[src/rtl/uart_pkg.sv]
// Shared UART definitions: receiver state encoding, default oversampling
// ratio and the baud divisor helper used by both receiver and transmitter.
package uart_pkg;

  typedef enum logic [2:0] {
    ST_IDLE,
    ST_START,
    ST_DATA,
    ST_STOP,
    ST_BREAK
  } rx_state_t;

  localparam int OVERSAMPLE_DEF = 16;

  // Clocks per oversample tick, truncated, never below 1.
  function automatic int baud_div(input int clk_hz, input int baud, input int os);
    int d;
    d = clk_hz / (baud * os);
    return (d < 1) ? 1 : d;
  endfunction

endpackage

[src/rtl/baud_tick_gen.sv]
// Oversample tick generator: one-cycle tick every DIV clocks while enabled.
// clr restarts the phase so the first tick lands DIV clocks after release.
module baud_tick_gen #(
  parameter int DIV = 4
) (
  input  logic clk,
  input  logic rst,
  input  logic clr,
  input  logic en,
  output logic tick
);

  localparam int CW = (DIV > 1) ? $clog2(DIV) : 1;
  localparam logic [CW-1:0] LAST = CW'(DIV - 1);

  logic [CW-1:0] cnt;

  assign tick = en && !clr && (cnt == LAST);

  // Phase counter; wraps at DIV-1, held when disabled, zeroed on clr.
  always_ff @(posedge clk or posedge rst) begin
    if (rst) begin
      cnt <= '0;
    end else if (clr) begin
      cnt <= '0;
    end else if (en) begin
      cnt <= (cnt == LAST) ? '0 : cnt + 1'b1;
    end
  end

endmodule

[src/rtl/uart_byte_rx.sv]
// 8N1 oversampling UART receiver with glitch-start rejection and framing
// error detection. Each bit is the majority of three samples around mid-bit.
//
// state    | meaning
// ---------+-----------------------------------------------------------
// ST_IDLE  | line idle, waiting for a falling edge on rxs
// ST_START | validating the start bit at its middle
// ST_DATA  | shifting in 8 data bits, LSB first
// ST_STOP  | checking the stop bit; good byte or framing error
// ST_BREAK | after a framing error, wait for one full bit time of high
module uart_byte_rx
  import uart_pkg::*;
#(
  parameter int CLK_HZ     = 50_000_000,
  parameter int BAUD       = 115_200,
  parameter int OVERSAMPLE = OVERSAMPLE_DEF
) (
  input  logic       clk,
  input  logic       rst,
  input  logic       rx,
  output logic [7:0] rxdata,
  output logic       rxfinish,
  output logic       frame_err,
  output logic       busy
);

  localparam int DIV = baud_div(CLK_HZ, BAUD, OVERSAMPLE);
  localparam int SW  = $clog2(OVERSAMPLE);
  localparam logic [SW-1:0] SC_LAST = SW'(OVERSAMPLE - 1);
  localparam logic [SW-1:0] SC_M0   = SW'(OVERSAMPLE / 2 - 1);
  localparam logic [SW-1:0] SC_M1   = SW'(OVERSAMPLE / 2);
  localparam logic [SW-1:0] SC_M2   = SW'(OVERSAMPLE / 2 + 1);

  rx_state_t     state, state_nxt;
  logic [1:0]    sync;
  logic          rxs, rxs_prev;
  logic          tick, clr;
  logic [SW-1:0] scnt, scnt_nxt, scnt_inc;
  logic [2:0]    bitcnt, bitcnt_nxt;
  logic [7:0]    shreg, shreg_nxt;
  logic          samp_a, samp_b, maj, mid;
  logic          fin_nxt, ferr_nxt;

  assign rxs      = sync[1];
  assign busy     = (state != ST_IDLE);
  assign maj      = (samp_a & samp_b) | (samp_a & rxs) | (samp_b & rxs);
  assign mid      = tick && (scnt == SC_M2);
  assign scnt_inc = (scnt == SC_LAST) ? '0 : scnt + 1'b1;

  baud_tick_gen #(.DIV(DIV)) u_tick (
    .clk  (clk),
    .rst  (rst),
    .clr  (clr),
    .en   (busy),
    .tick (tick)
  );

  // Two-flop synchroniser plus previous-value flop for start-edge detection.
  always_ff @(posedge clk or posedge rst) begin
    if (rst) begin
      sync     <= 2'b11;
      rxs_prev <= 1'b1;
    end else begin
      sync     <= {sync[0], rx};
      rxs_prev <= sync[1];
    end
  end

  // Capture the first two of the three mid-bit samples; the third is live rxs.
  always_ff @(posedge clk or posedge rst) begin
    if (rst) begin
      samp_a <= 1'b0;
      samp_b <= 1'b0;
    end else if (tick) begin
      if (scnt == SC_M0) samp_a <= rxs;
      if (scnt == SC_M1) samp_b <= rxs;
    end
  end

  // Next-state and strobe decisions, evaluated at the mid-bit majority point.
  always_comb begin
    state_nxt  = state;
    scnt_nxt   = scnt;
    bitcnt_nxt = bitcnt;
    shreg_nxt  = shreg;
    clr        = 1'b0;
    fin_nxt    = 1'b0;
    ferr_nxt   = 1'b0;
    case (state)
      ST_IDLE: begin
        if (rxs_prev && !rxs) begin
          state_nxt = ST_START;
          scnt_nxt  = '0;
          clr       = 1'b1;
        end
      end
      ST_START: begin
        if (tick) scnt_nxt = scnt_inc;
        if (mid) begin
          if (!maj) begin
            state_nxt  = ST_DATA;
            bitcnt_nxt = '0;
          end else begin
            state_nxt = ST_IDLE;
          end
        end
      end
      ST_DATA: begin
        if (tick) scnt_nxt = scnt_inc;
        if (mid) begin
          shreg_nxt = {maj, shreg[7:1]};
          if (bitcnt == 3'd7) state_nxt = ST_STOP;
          else bitcnt_nxt = bitcnt + 3'd1;
        end
      end
      ST_STOP: begin
        if (tick) scnt_nxt = scnt_inc;
        if (mid) begin
          if (maj) begin
            fin_nxt   = 1'b1;
            state_nxt = ST_IDLE;
          end else begin
            ferr_nxt  = 1'b1;
            state_nxt = ST_BREAK;
            scnt_nxt  = '0;
          end
        end
      end
      ST_BREAK: begin
        // scnt counts consecutive high ticks; any low sample restarts the wait.
        if (!rxs) begin
          scnt_nxt = '0;
        end else if (tick) begin
          if (scnt == SC_LAST) begin
            state_nxt = ST_IDLE;
            scnt_nxt  = '0;
          end else begin
            scnt_nxt = scnt + 1'b1;
          end
        end
      end
      default: state_nxt = ST_IDLE;
    endcase
  end

  // State, counters, shift register and registered output strobes.
  always_ff @(posedge clk or posedge rst) begin
    if (rst) begin
      state     <= ST_IDLE;
      scnt      <= '0;
      bitcnt    <= '0;
      shreg     <= '0;
      rxdata    <= 8'h00;
      rxfinish  <= 1'b0;
      frame_err <= 1'b0;
    end else begin
      state     <= state_nxt;
      scnt      <= scnt_nxt;
      bitcnt    <= bitcnt_nxt;
      shreg     <= shreg_nxt;
      rxfinish  <= fin_nxt;
      frame_err <= ferr_nxt;
      if (fin_nxt) rxdata <= shreg;
    end
  end

endmodule

[config.mk]
export PLATFORM = ihp-sg13g2
export DESIGN_NAME = uart_byte_rx
export DESIGN_NICKNAME = d
export VERILOG_FILES = /design/src/rtl/uart_pkg.sv /design/src/rtl/baud_tick_gen.sv /design/src/rtl/uart_byte_rx.sv
export SDC_FILE = /design/constraint.sdc
export NUM_CORES = 1
export LEC_CHECK = 0
export BUFFER_PORTS_ARGS = -buffer_cell sg13g2_buf_2
export CORE_MARGIN = 20
export CORE_UTILIZATION = 40
export DETAILED_ROUTE_END_ITERATION = 16
export PLACE_DENSITY = 0.58
export REMOVE_ABC_BUFFERS = 1
export SLEW_MARGIN = 40
export SYNTH_ARGS = -nofsm -noshare
export SYNTH_HDL_FRONTEND = slang
export SYNTH_SLANG_ARGS = --single-unit
[constraint.sdc]
create_clock -name clk -period 2.32 [get_ports clk]
set_clock_uncertainty 0.2 [all_clocks]
set_input_delay 0.116 -clock clk [delete_from_list [all_inputs] [get_ports clk]]
set_output_delay 0.116 -clock clk [all_outputs]
set_load 0.01 [all_outputs]
==> flow_metrics.env, run 1 <==
export IMPL_status="complete, no violations"
export IMPL_cts_buffers=9
export IMPL_pwr_share_seq=0.676
export IMPL_leakagePower_nw=277
export IMPL_critPathKind="reg -> reg"
export IMPL_drc=0
export IMPL_clkTransAtPathRegs_ps=40
export IMPL_viasPerCell=6.52
export IMPL_slew_violations=0
export IMPL_ys_seq_area_frac=0.564
export IMPL_cts_tree="built"
export IMPL_worst_setup_path_end_kind="flop"
export IMPL_cp_required_ps=2220
export IMPL_drt_first_pass_iters=4
export IMPL_clk_latency_ps=220
export IMPL_cp_arrival_ps=1550
export IMPL_synth_top_area_share=0.564
export IMPL_layoutNonFillerInstCount=206
export IMPL_rsz0062_at_grt="no"
export IMPL_numPlacedInstances=192
export IMPL_synth_area_mm2=0.00330
export IMPL_postCtsSetupRepairBufs=0
export IMPL_intPower_w=0.00122
export IMPL_min_period_ps=1650
export IMPL_crit_buf_inv=1
export IMPL_holdWs_ps=99.7
export IMPL_syn_area_per_cell_um2=19.1
export IMPL_p_sw_frac=0.204
export IMPL_worst_slew_pin_slew_ps=492
export IMPL_drv_fanout=0
export IMPL_path_cells="nor2b_2 -> nand4_1 -> buf_1 -> nor4_2 -> mux2_1"
export IMPL_ys_warnings_count=1
export IMPL_start_kind="flop"
export IMPL_antenna_left=0
export IMPL_area_growth_pct=10.2
export IMPL_cts_htree_levels=3
export IMPL_start_util=0.421
export IMPL_die_h_um=131
export IMPL_clock_sinks=38
export IMPL_hold_violations=0
export IMPL_final_setup_tns_ps=0
export IMPL_wire_per_inst_um=23.7
export IMPL_ir_drop_uv=2140
export IMPL_drv_cap=0
export IMPL_fin_crit_sh=0.711
export IMPL_worst_path_max_delay_cell="nor4_2"
export IMPL_setup_viol=0
export IMPL_synth_cells=173
export IMPL_power_density_mw_per_mm2=421
export IMPL_path_max_fanout=8
export IMPL_drive_gt1_frac=0.141
export IMPL_antenna_cells=0
export IMPL_cp_top_family="simple AND/OR/NAND/NOR gates"
export IMPL_vias=1344
export IMPL_fin_area_mm2=0.00364
export IMPL_grt_max_degree=9
export IMPL_postRouteWirelength_um=4870
export IMPL_synthFlopType="dfrbpq_1"
export IMPL_ys_types=30
export IMPL_clockPowerShare=0.192
export IMPL_combPwrFrac=0.132
export IMPL_grt_pass1_wl_um=8040
export IMPL_io_pins=14
export IMPL_ys_top_cells_by_area="dfrbpq_1 (56%), mux2_1 (10%), o21ai_1 (4.4%)"
export IMPL_p_switching_w=0.000313
export IMPL_die_area_mm2=0.0171
export IMPL_holdBufCountCts=3
export IMPL_drt_iter0_drc=56
export IMPL_numPortBuffers=13
export IMPL_fmax_mhz=607
export IMPL_fp_dieW_um=131
export IMPL_clockBufferDepth=2
export IMPL_grtUsageTotal=0.0415
export IMPL_grt_pass1_vias=1348
export IMPL_post_cts_resized=0
export IMPL_pre_cts_slack_ps=654
export IMPL_cts_root_buf="buf_4"
export IMPL_hold_path_class="reg -> reg"
export IMPL_core_mm2=0.00785
export IMPL_synth_largest_area_cell="dfrbpq_1"
export IMPL_dpl_cell_area_mm2=0.00345
export IMPL_num_tap_cells=0
export IMPL_place_hpwl_um=3660
export IMPL_num_rows=23
export IMPL_nets=209
export IMPL_slew_headroom=0.804
export IMPL_synth_seq_cells=38
export IMPL_fin_ws_ps=671
export IMPL_critPathMaxStageDelay_ps=460
export IMPL_grt_overflow=0
export IMPL_antenna_found_initial=0
export IMPL_gp_congestion=0.501
==> power by group through the flow <==
stage / Sequential, W / Clock (W) / Combinational, W
after global routing: 0.00104 / 0.000329 / 0.000226
after floorplan: 0.00103 / 0 / 0.000168
after global placement: 0.00104 / 0 / 0.000198
final: 0.00104 / 0.000294 / 0.000203
after CTS: 0.00104 / 0.000305 / 0.000203
after detailed placement: 0.00105 / 0 / 0.000199
==> through the flow <==
stage / util / total power (W)
3_3_place_gp: 0.440 / 0.00124
4_1_cts: 0.464 / 0.00154
2_1_floorplan: - / 0.00120
6_report: 0.464 / 0.00153
5_1_grt: 0.464 / 0.00160
3_5_place_dp: 0.440 / 0.00125
==> per-layer routing <==
layer / wire [µm] / up-vias / track usage
Metal5: 0 / - / 0
Metal2: 2420 / 604 / 0.102
Metal1: - / 703 / -
Metal4: 139 / 0 / 0
Metal3: 2310 / 37 / 0.0682
==> layout by cell type, fill, tap and decap left out, types with 2 or more instances in the layout <==
cell type,n
a21oi_1,13
and2_1,7
and3_1,3
buf_1,9
buf_2,13
buf_4,9
dfrbpq_1,38
dlygate4sd3_1,3
inv_1,11
mux2_1,19
nand2_1,11
nand2b_1,4
nand3_1,5
nand3b_1,2
nand4_1,5
nor2_1,11
nor2b_1,4
nor2b_2,2
nor3_1,4
nor3_2,2
nor4_1,3
o21ai_1,16
xnor2_1,2
xor2_1,2
==> area by class of cell <==
type	count	area [µm²]
fill	475	4210
sequential	38	1860
multi-input combinational	122	1350
timing repair buffer	25	232
clock buffer	9	131
inverter	10	56.2
clock inverter	2	10.9
==> cell usage after synthesis (2+ instances only) <==
cell and count:
nor2b_2 2, inv_1 9, nor4_1 3, dfrbpq_1 38, mux2_1 19, and3_1 3
buf_4 2, nand2_1 11, nor2_1 11, nor2b_1 4, and2_1 7, nand3_1 5
nor3_1 4, xnor2_1 2, nand3b_1 2, xor2_1 2, a21oi_1 13, nand2b_1 4
o21ai_1 16, nor3_2 2, nand4_1 5
==> path summary, 6_finish.rpt <==
kind	startpoint	to	slack [ps]	cells after the start
min	sync[1]	rxs_prev	100	0
max reg2reg	u_tick.cnt[3]	rxdata[6]	670	5
min in group asynchronous	rst	rxdata[2]	370	3
min reg2reg	sync[1]	rxs_prev	100	0
max in group asynchronous	rst	sync[0]	1010	5
max	u_tick.cnt[3]	rxdata[6]	670	5
==> registers in the layout, summed over array words and instances (netlist names) <==
register and cells:
bitcnt 3, rxs_prev 1, sync 2, state 3
rxdata 8, rxfinish 1, samp_a 1, u_tick.cnt 5
frame_err 1, samp_b 1, shreg 8, scnt 4
==> kinds of logic (layout without fill, tap and decap cells) <==
family | count (synthesis) | count (layout) | share of synthesized area
multiplexers | 19 | 19 | 0.104
AO/OA/AOI/OAI | 31 | 31 | 0.0868
buffers and inverters | 13 | 46 | 0.0280
AND/OR/NAND/NOR | 68 | 68 | 0.199
flip-flops | 38 | 38 | 0.564
XOR/XNOR | 4 | 4 | 0.0176
==> worst register-to-register path: cells and delay by family, from the launching register on <==
| kind | cells | stage delay [ps] |
|---|---|---|
| simple gates | 3 | 700 |
| mux | 1 | 250 |
| flops | 1 | 210 |
| buf+inv | 1 | 160 |
(Power assumes the default switching activity.)
==> run 2: changes to the inputs <==
- PLACE_DENSITY: 0.58 -> 0.61
- clock period: 2.32 -> 1.45 ns (I/O delays scaled with it)
==> run 2 against run 1 <==
- the flow now finishes with violations (hold timing)
- core utilization rose by 1.5 points
- non-clock buffer count rose by 11
- total power rose by 62%
- register-to-register slack got worse by 640 ps
- hold slack got worse by 100 ps
- via count rose by 4.5%
- critical path depth rose by 2
- fmax rose by 16%
- routed wire length rose by 9.3%
- clock-buffer cell count did not move
- critical path type unchanged
- highest routed layer is now Metal5
==> flow_metrics.env, run 2 (synthesis gave the netlist of run 1 again) <==
export IMPL_status="finished with violations"
export IMPL_violations="hold timing"
export IMPL_critPathKind="reg -> reg"
export IMPL_dr_wl_metal3_um=2470
export IMPL_die_h_um=131
export IMPL_io_pins=14
export IMPL_pre_cts_slack_ps=-10.4
export IMPL_clock_sinks=38
export IMPL_drive_gt1_frac=0.175
export IMPL_fin_area_mm2=0.00376
export IMPL_die_area_mm2=0.0171
export IMPL_leakagePower_nw=274
export IMPL_start_util=0.421
export IMPL_drt_iter0_drc=66
export IMPL_drt_first_pass_iters=4
export IMPL_final_cell_mix="dfrbpq_1 (36), mux2_1 (19), buf_1 (19), o21ai_1 (16), buf_2 (14)"
export IMPL_hold_violations=1
export IMPL_drv_cap=0
export IMPL_cp_required_ps=1360
export IMPL_start_kind="flop"
export IMPL_drc=0
export IMPL_slew_headroom=0.903
export IMPL_numPortBuffers=13
export IMPL_fin_ws_ps=31.1
export IMPL_wl_metal2_um=2630
export IMPL_fill_cells=455
export IMPL_cts_buffers=9
export IMPL_hold_path_class="in -> async"
export IMPL_min_period_ps=1420
export IMPL_antenna_cells=0
export IMPL_viasPerCell=6.47
export IMPL_fp_dieW_um=131
export IMPL_clk_latency_ps=230
export IMPL_cts_tree="built"
export IMPL_antenna_left=0
export IMPL_drv_fanout=0
export IMPL_grt_overflow=0
export IMPL_path_max_fanout=4
export IMPL_mostFrequentLayoutCell="dfrbpq_1"
export IMPL_multi_input_area_mm2=0.00137
export IMPL_seqCellArea_mm2=0.00187
export IMPL_grt_max_degree=9
export IMPL_cp_arrival_ps=1330
export IMPL_nets=220
export IMPL_dpl_cell_area_mm2=0.00353
export IMPL_grtUsageTotal=0.0449
export IMPL_clkTransAtPathRegs_ps=50
export IMPL_postRouteWirelength_um=5330
export IMPL_ff2ff_setup_slack_ps=30
export IMPL_cts_htree_levels=3
export IMPL_holdWs_ps=-2.70
export IMPL_worst_setup_path_end_kind="flop"
export IMPL_metal4WireLength_um=207
export IMPL_num_rows=23
export IMPL_power_density_mw_per_mm2=663
export IMPL_worst_slew_pin_slew_ps=244
export IMPL_antenna_found_initial=0
export IMPL_grt_pass1_wl_um=8570
export IMPL_grt_pass1_vias=1396
export IMPL_top_regs="rxdata (8), shreg (8), u_tick.cnt (5)"
export IMPL_gp_congestion=0.505
export IMPL_clockBufferDepth=2
export IMPL_place_hpwl_um=3860
export IMPL_area_growth_pct=13.8
export IMPL_setup_viol=0
export IMPL_num_tap_cells=0
export IMPL_core_mm2=0.00785
export IMPL_fin_crit_sh=0.979
export IMPL_fmax_mhz=705
export IMPL_wire_per_inst_um=24.5
export IMPL_ir_drop_uv=9650
export IMPL_vias=1404
export IMPL_cts_root_buf="buf_4"
export IMPL_slew_violations=0
[run 2: cell types whose count changed in the layout (fill, tap and decap cells not counted), sizes merged]
| cell | delta |
|---|---|
| buf | +13 |
| dlygate4sd3 | -2 |
[run 2: layout make-up]
type | instances | share of cell area
Timing Repair Buffer | 36 | 0.0874
Sequential cell | 38 | 0.496
Inverter | 10 | 0.0150
Clock buffer | 9 | 0.0348
Clock inverter | 2 | 0.00290
Multi-Input combinational cell | 122 | 0.364
[run 2: report_power, final]
group | internal, W | total, W | switching, W
combinational | 0.000163 | 0.000356 | 0.000193
sequential | 0.00157 | 0.00166 | 0.0000898
clock | 0.000232 | 0.000470 | 0.000239
total | 0.00197 | 0.00249 | 0.000521
[run 2: metal layers]
layer / global-route usage / part of all wire / vias to the layer above
Metal4: 0.00137 / 0.039 / 2
Metal3: 0.0739 / 0.46 / 34
Metal1: - / - / 726
Metal2: 0.109 / 0.49 / 642
Metal5: 0 / 0.0026 / -
[run 2: repair_timing]
item	in CTS	in global routing
pin swaps	0	3
endpoints found under the setup margin	2	25
endpoints found under the hold margin	1	0
setup buffers	0	3
hold buffers	1	0
resized for setup	1	9
[run 2: worst max-delay path, cell delays in order (launching register included)]
cell and delay, ps:
dfrbpq_2 190, nor2b_2 120, nand4_1 190, buf_2 150, o21ai_1 150, buf_1 130, and3_1 140, o21ai_1 50
[run 2: worst paths after layout]
path	start	to	cells past startpoint
hold reg to reg	sync[0]	sync[1]	0
min in group clk	sync[0]	sync[1]	0
max in group asynchronous	rst	u_tick.cnt[0]	3
setup reg to reg	u_tick.cnt[3]	state[1]	7
hold / removal	rst	scnt[3]	2
setup / recovery	u_tick.cnt[3]	state[1]	7
[run 2: stage by stage]
step	instances	setup TNS (ps)	total power, W	utilization	hold WS, ps
2_1_floorplan	170	-1730	0.00192	-	-76.7
3_3_place_gp	202	0	0.00199	0.450	-17.0
3_5_place_dp	202	-13.3	0.00200	0.450	-15.8
4_1_cts	214	0	0.00248	0.471	2.04
5_1_grt	217	-55.1	0.00260	0.479	6.92
6_report	217	0	0.00249	0.479	-2.70
==> run 3: changes to the inputs <==
- PLACE_DENSITY: 0.61 -> default
- PLACE_DENSITY_LB_ADDON: default -> 0.25
==> run 3 against run 2 <==
- the run now ends clean
- first-iteration DRC count shrank 38%
- clock power shrank 2%
- cell count grew 0.92%
- worst setup slack lost 4.8 ps
- global-route usage is essentially flat
- flip-flop and latch count is the same
- sequential share of layout area shrank 0.19 points
- clock-buffer cell count is the same
- non-clock buffer count grew 2
- core utilization grew 0.092 points
- routed wire length grew 0.34%
==> flow_metrics.env, run 3 (synthesis gave the netlist of run 1 again) <==
export IMPL_clk_latency_ps=220
export IMPL_worst_setup_path_end_kind="flop"
export IMPL_cp_startpoint="state[0]"
export IMPL_critPathKind="reg -> reg"
export IMPL_cts_buffers=9
export IMPL_hold_violations=0
export IMPL_drt_first_pass_iters=4
export IMPL_setup_viol=0
export IMPL_final_setup_tns_ps=0
export IMPL_start_util=0.421
export IMPL_metal2_usage=0.106
export IMPL_ir_drop_uv=5380
export IMPL_fin_crit_sh=0.982
export IMPL_drv_fanout=0
export IMPL_postRouteWirelength_um=5340
export IMPL_cp_endpoint="scnt[3]"
export IMPL_top_regs="rxdata (8), shreg (8), u_tick.cnt (5)"
export IMPL_worst_slew_pin_slew_ps=239
export IMPL_fp_dieW_um=131
export IMPL_slew_headroom=0.905
export IMPL_grt_overflow=0
export IMPL_num_tap_cells=0
export IMPL_place_hpwl_um=4030
export IMPL_metal4_usage=0.00165
export IMPL_mostFrequentLayoutCell="dfrbpq_1"
export IMPL_regToRegEndpoint="scnt[3]"
export IMPL_fin_area_mm2=0.00376
export IMPL_dpl_cell_area_mm2=0.00354
export IMPL_pre_cts_slack_ps=-20.4
export IMPL_final_cell_mix="dfrbpq_1 (38), buf_1 (20), mux2_1 (19), o21ai_1 (16), buf_2 (14)"
export IMPL_antenna_found_initial=0
export IMPL_nets=222
export IMPL_leakagePower_nw=271
export IMPL_cts_tree="built"
export IMPL_viasPerCell=6.39
export IMPL_start_kind="flop"
export IMPL_slew_violations=0
export IMPL_gp_congestion=0.504
export IMPL_die_h_um=131
export IMPL_ff2ff_setup_slack_ps=30
export IMPL_grtUsageTotal=0.0451
export IMPL_clockBufferDepth=2
export IMPL_grt_pass1_wl_um=8650
export IMPL_metal3_usage=0.0768
export IMPL_antenna_cells=0
export IMPL_cp_required_ps=1360
export IMPL_wire_per_inst_um=24.4
export IMPL_grt_busiest_layer="Metal2"
export IMPL_fmax_mhz=702
export IMPL_hold_path_class="in -> async"
export IMPL_numPortBuffers=13
export IMPL_grt_max_degree=9
export IMPL_status="complete, no violations"
export IMPL_area_growth_pct=14.0
export IMPL_reg2reg_from="state[0]"
export IMPL_drv_cap=0
export IMPL_core_mm2=0.00785
export IMPL_drive_gt1_frac=0.160
export IMPL_io_pins=14
export IMPL_cts_root_buf="buf_4"
export IMPL_antenna_left=0
export IMPL_drc=0
export IMPL_reg2reg_depth=5
export IMPL_die_area_mm2=0.0171
export IMPL_vias=1399
export IMPL_holdWs_ps=7.32
export IMPL_grt_pass1_vias=1458
export IMPL_path_max_fanout=7
export IMPL_min_period_ps=1420
export IMPL_drt_iter0_drc=41
export IMPL_cts_htree_levels=3
export IMPL_fin_ws_ps=26.3
export IMPL_clock_sinks=38
export IMPL_clkTransAtPathRegs_ps=40
export IMPL_num_rows=23
export IMPL_cp_arrival_ps=1330
export IMPL_power_density_mw_per_mm2=662
run 3: cell types whose count changed in the layout (fill, tap and decap cells not counted):
cell / delta
buf_1: +1
buf_4: +1
buf_8: -1
dfrbpq_1: +2
dfrbpq_2: -2
dlygate4sd3_1: +1
nor2b_1: +1
nor2b_2: -1
run 3: per-stage QoR:
stage          power [W]  utilization  instances
2_1_floorplan    0.00192            -        170
3_3_place_gp     0.00200        0.451        203
3_5_place_dp     0.00202        0.451        203
4_1_cts          0.00249        0.475        218
5_1_grt          0.00259        0.480        219
6_report         0.00249        0.480        219
run 3: layout make-up:
class / count / area [µm²]
timing repair buffer: 38 / 343
clock inverter: 2 / 10.9
sequential: 38 / 1860
clock buffer: 9 / 131
fill: 468 / 4080
inverter: 10 / 56.2
multi-input combinational: 122 / 1360
run 3: worst max-delay path, stage by stage, from the launching register on:
cell and delay [ps]:
dfrbpq_1 260, nor2b_1 190, nand4_1 200, o21ai_1 210, o21ai_1 100, or3_1 150
run 3: how the worst min path moves through the flow:
stage / cells past startpoint / start / slack, ps / end
after CTS: 2 / rst / 10 / rxdata[0]
after global routing: 2 / rst / 20 / rxdata[0]
after detailed placement: 0 / sync[0] / -20 / sync[1]
final: 2 / rst / 7 / rxdata[0]
after floorplan: 1 / rx / -80 / sync[0]
after global placement: 2 / rx / -10 / sync[0]
run 3: what timing repair did:
action,in CTS,in global routing
pin swaps,1,3
hold buffers,2,0
gates resized for setup,0,6
endpoints found under the setup margin,4,14
setup buffers,2,1
cloned,0,0
endpoints found under the hold margin,2,0
run 3: where the power goes:
| part | internal [W] | switching (W) |
|---|---|---|
| Combinational | 0.000169 | 0.000217 |
| Clock | 0.000231 | 0.000228 |
| Sequential | 0.00157 | 0.0000767 |
run 3: per-layer routing:
layer	wire length [µm]	part of all wire
Metal5	0	0
Metal4	119	0.022
Metal3	2430	0.45
Metal2	2790	0.52
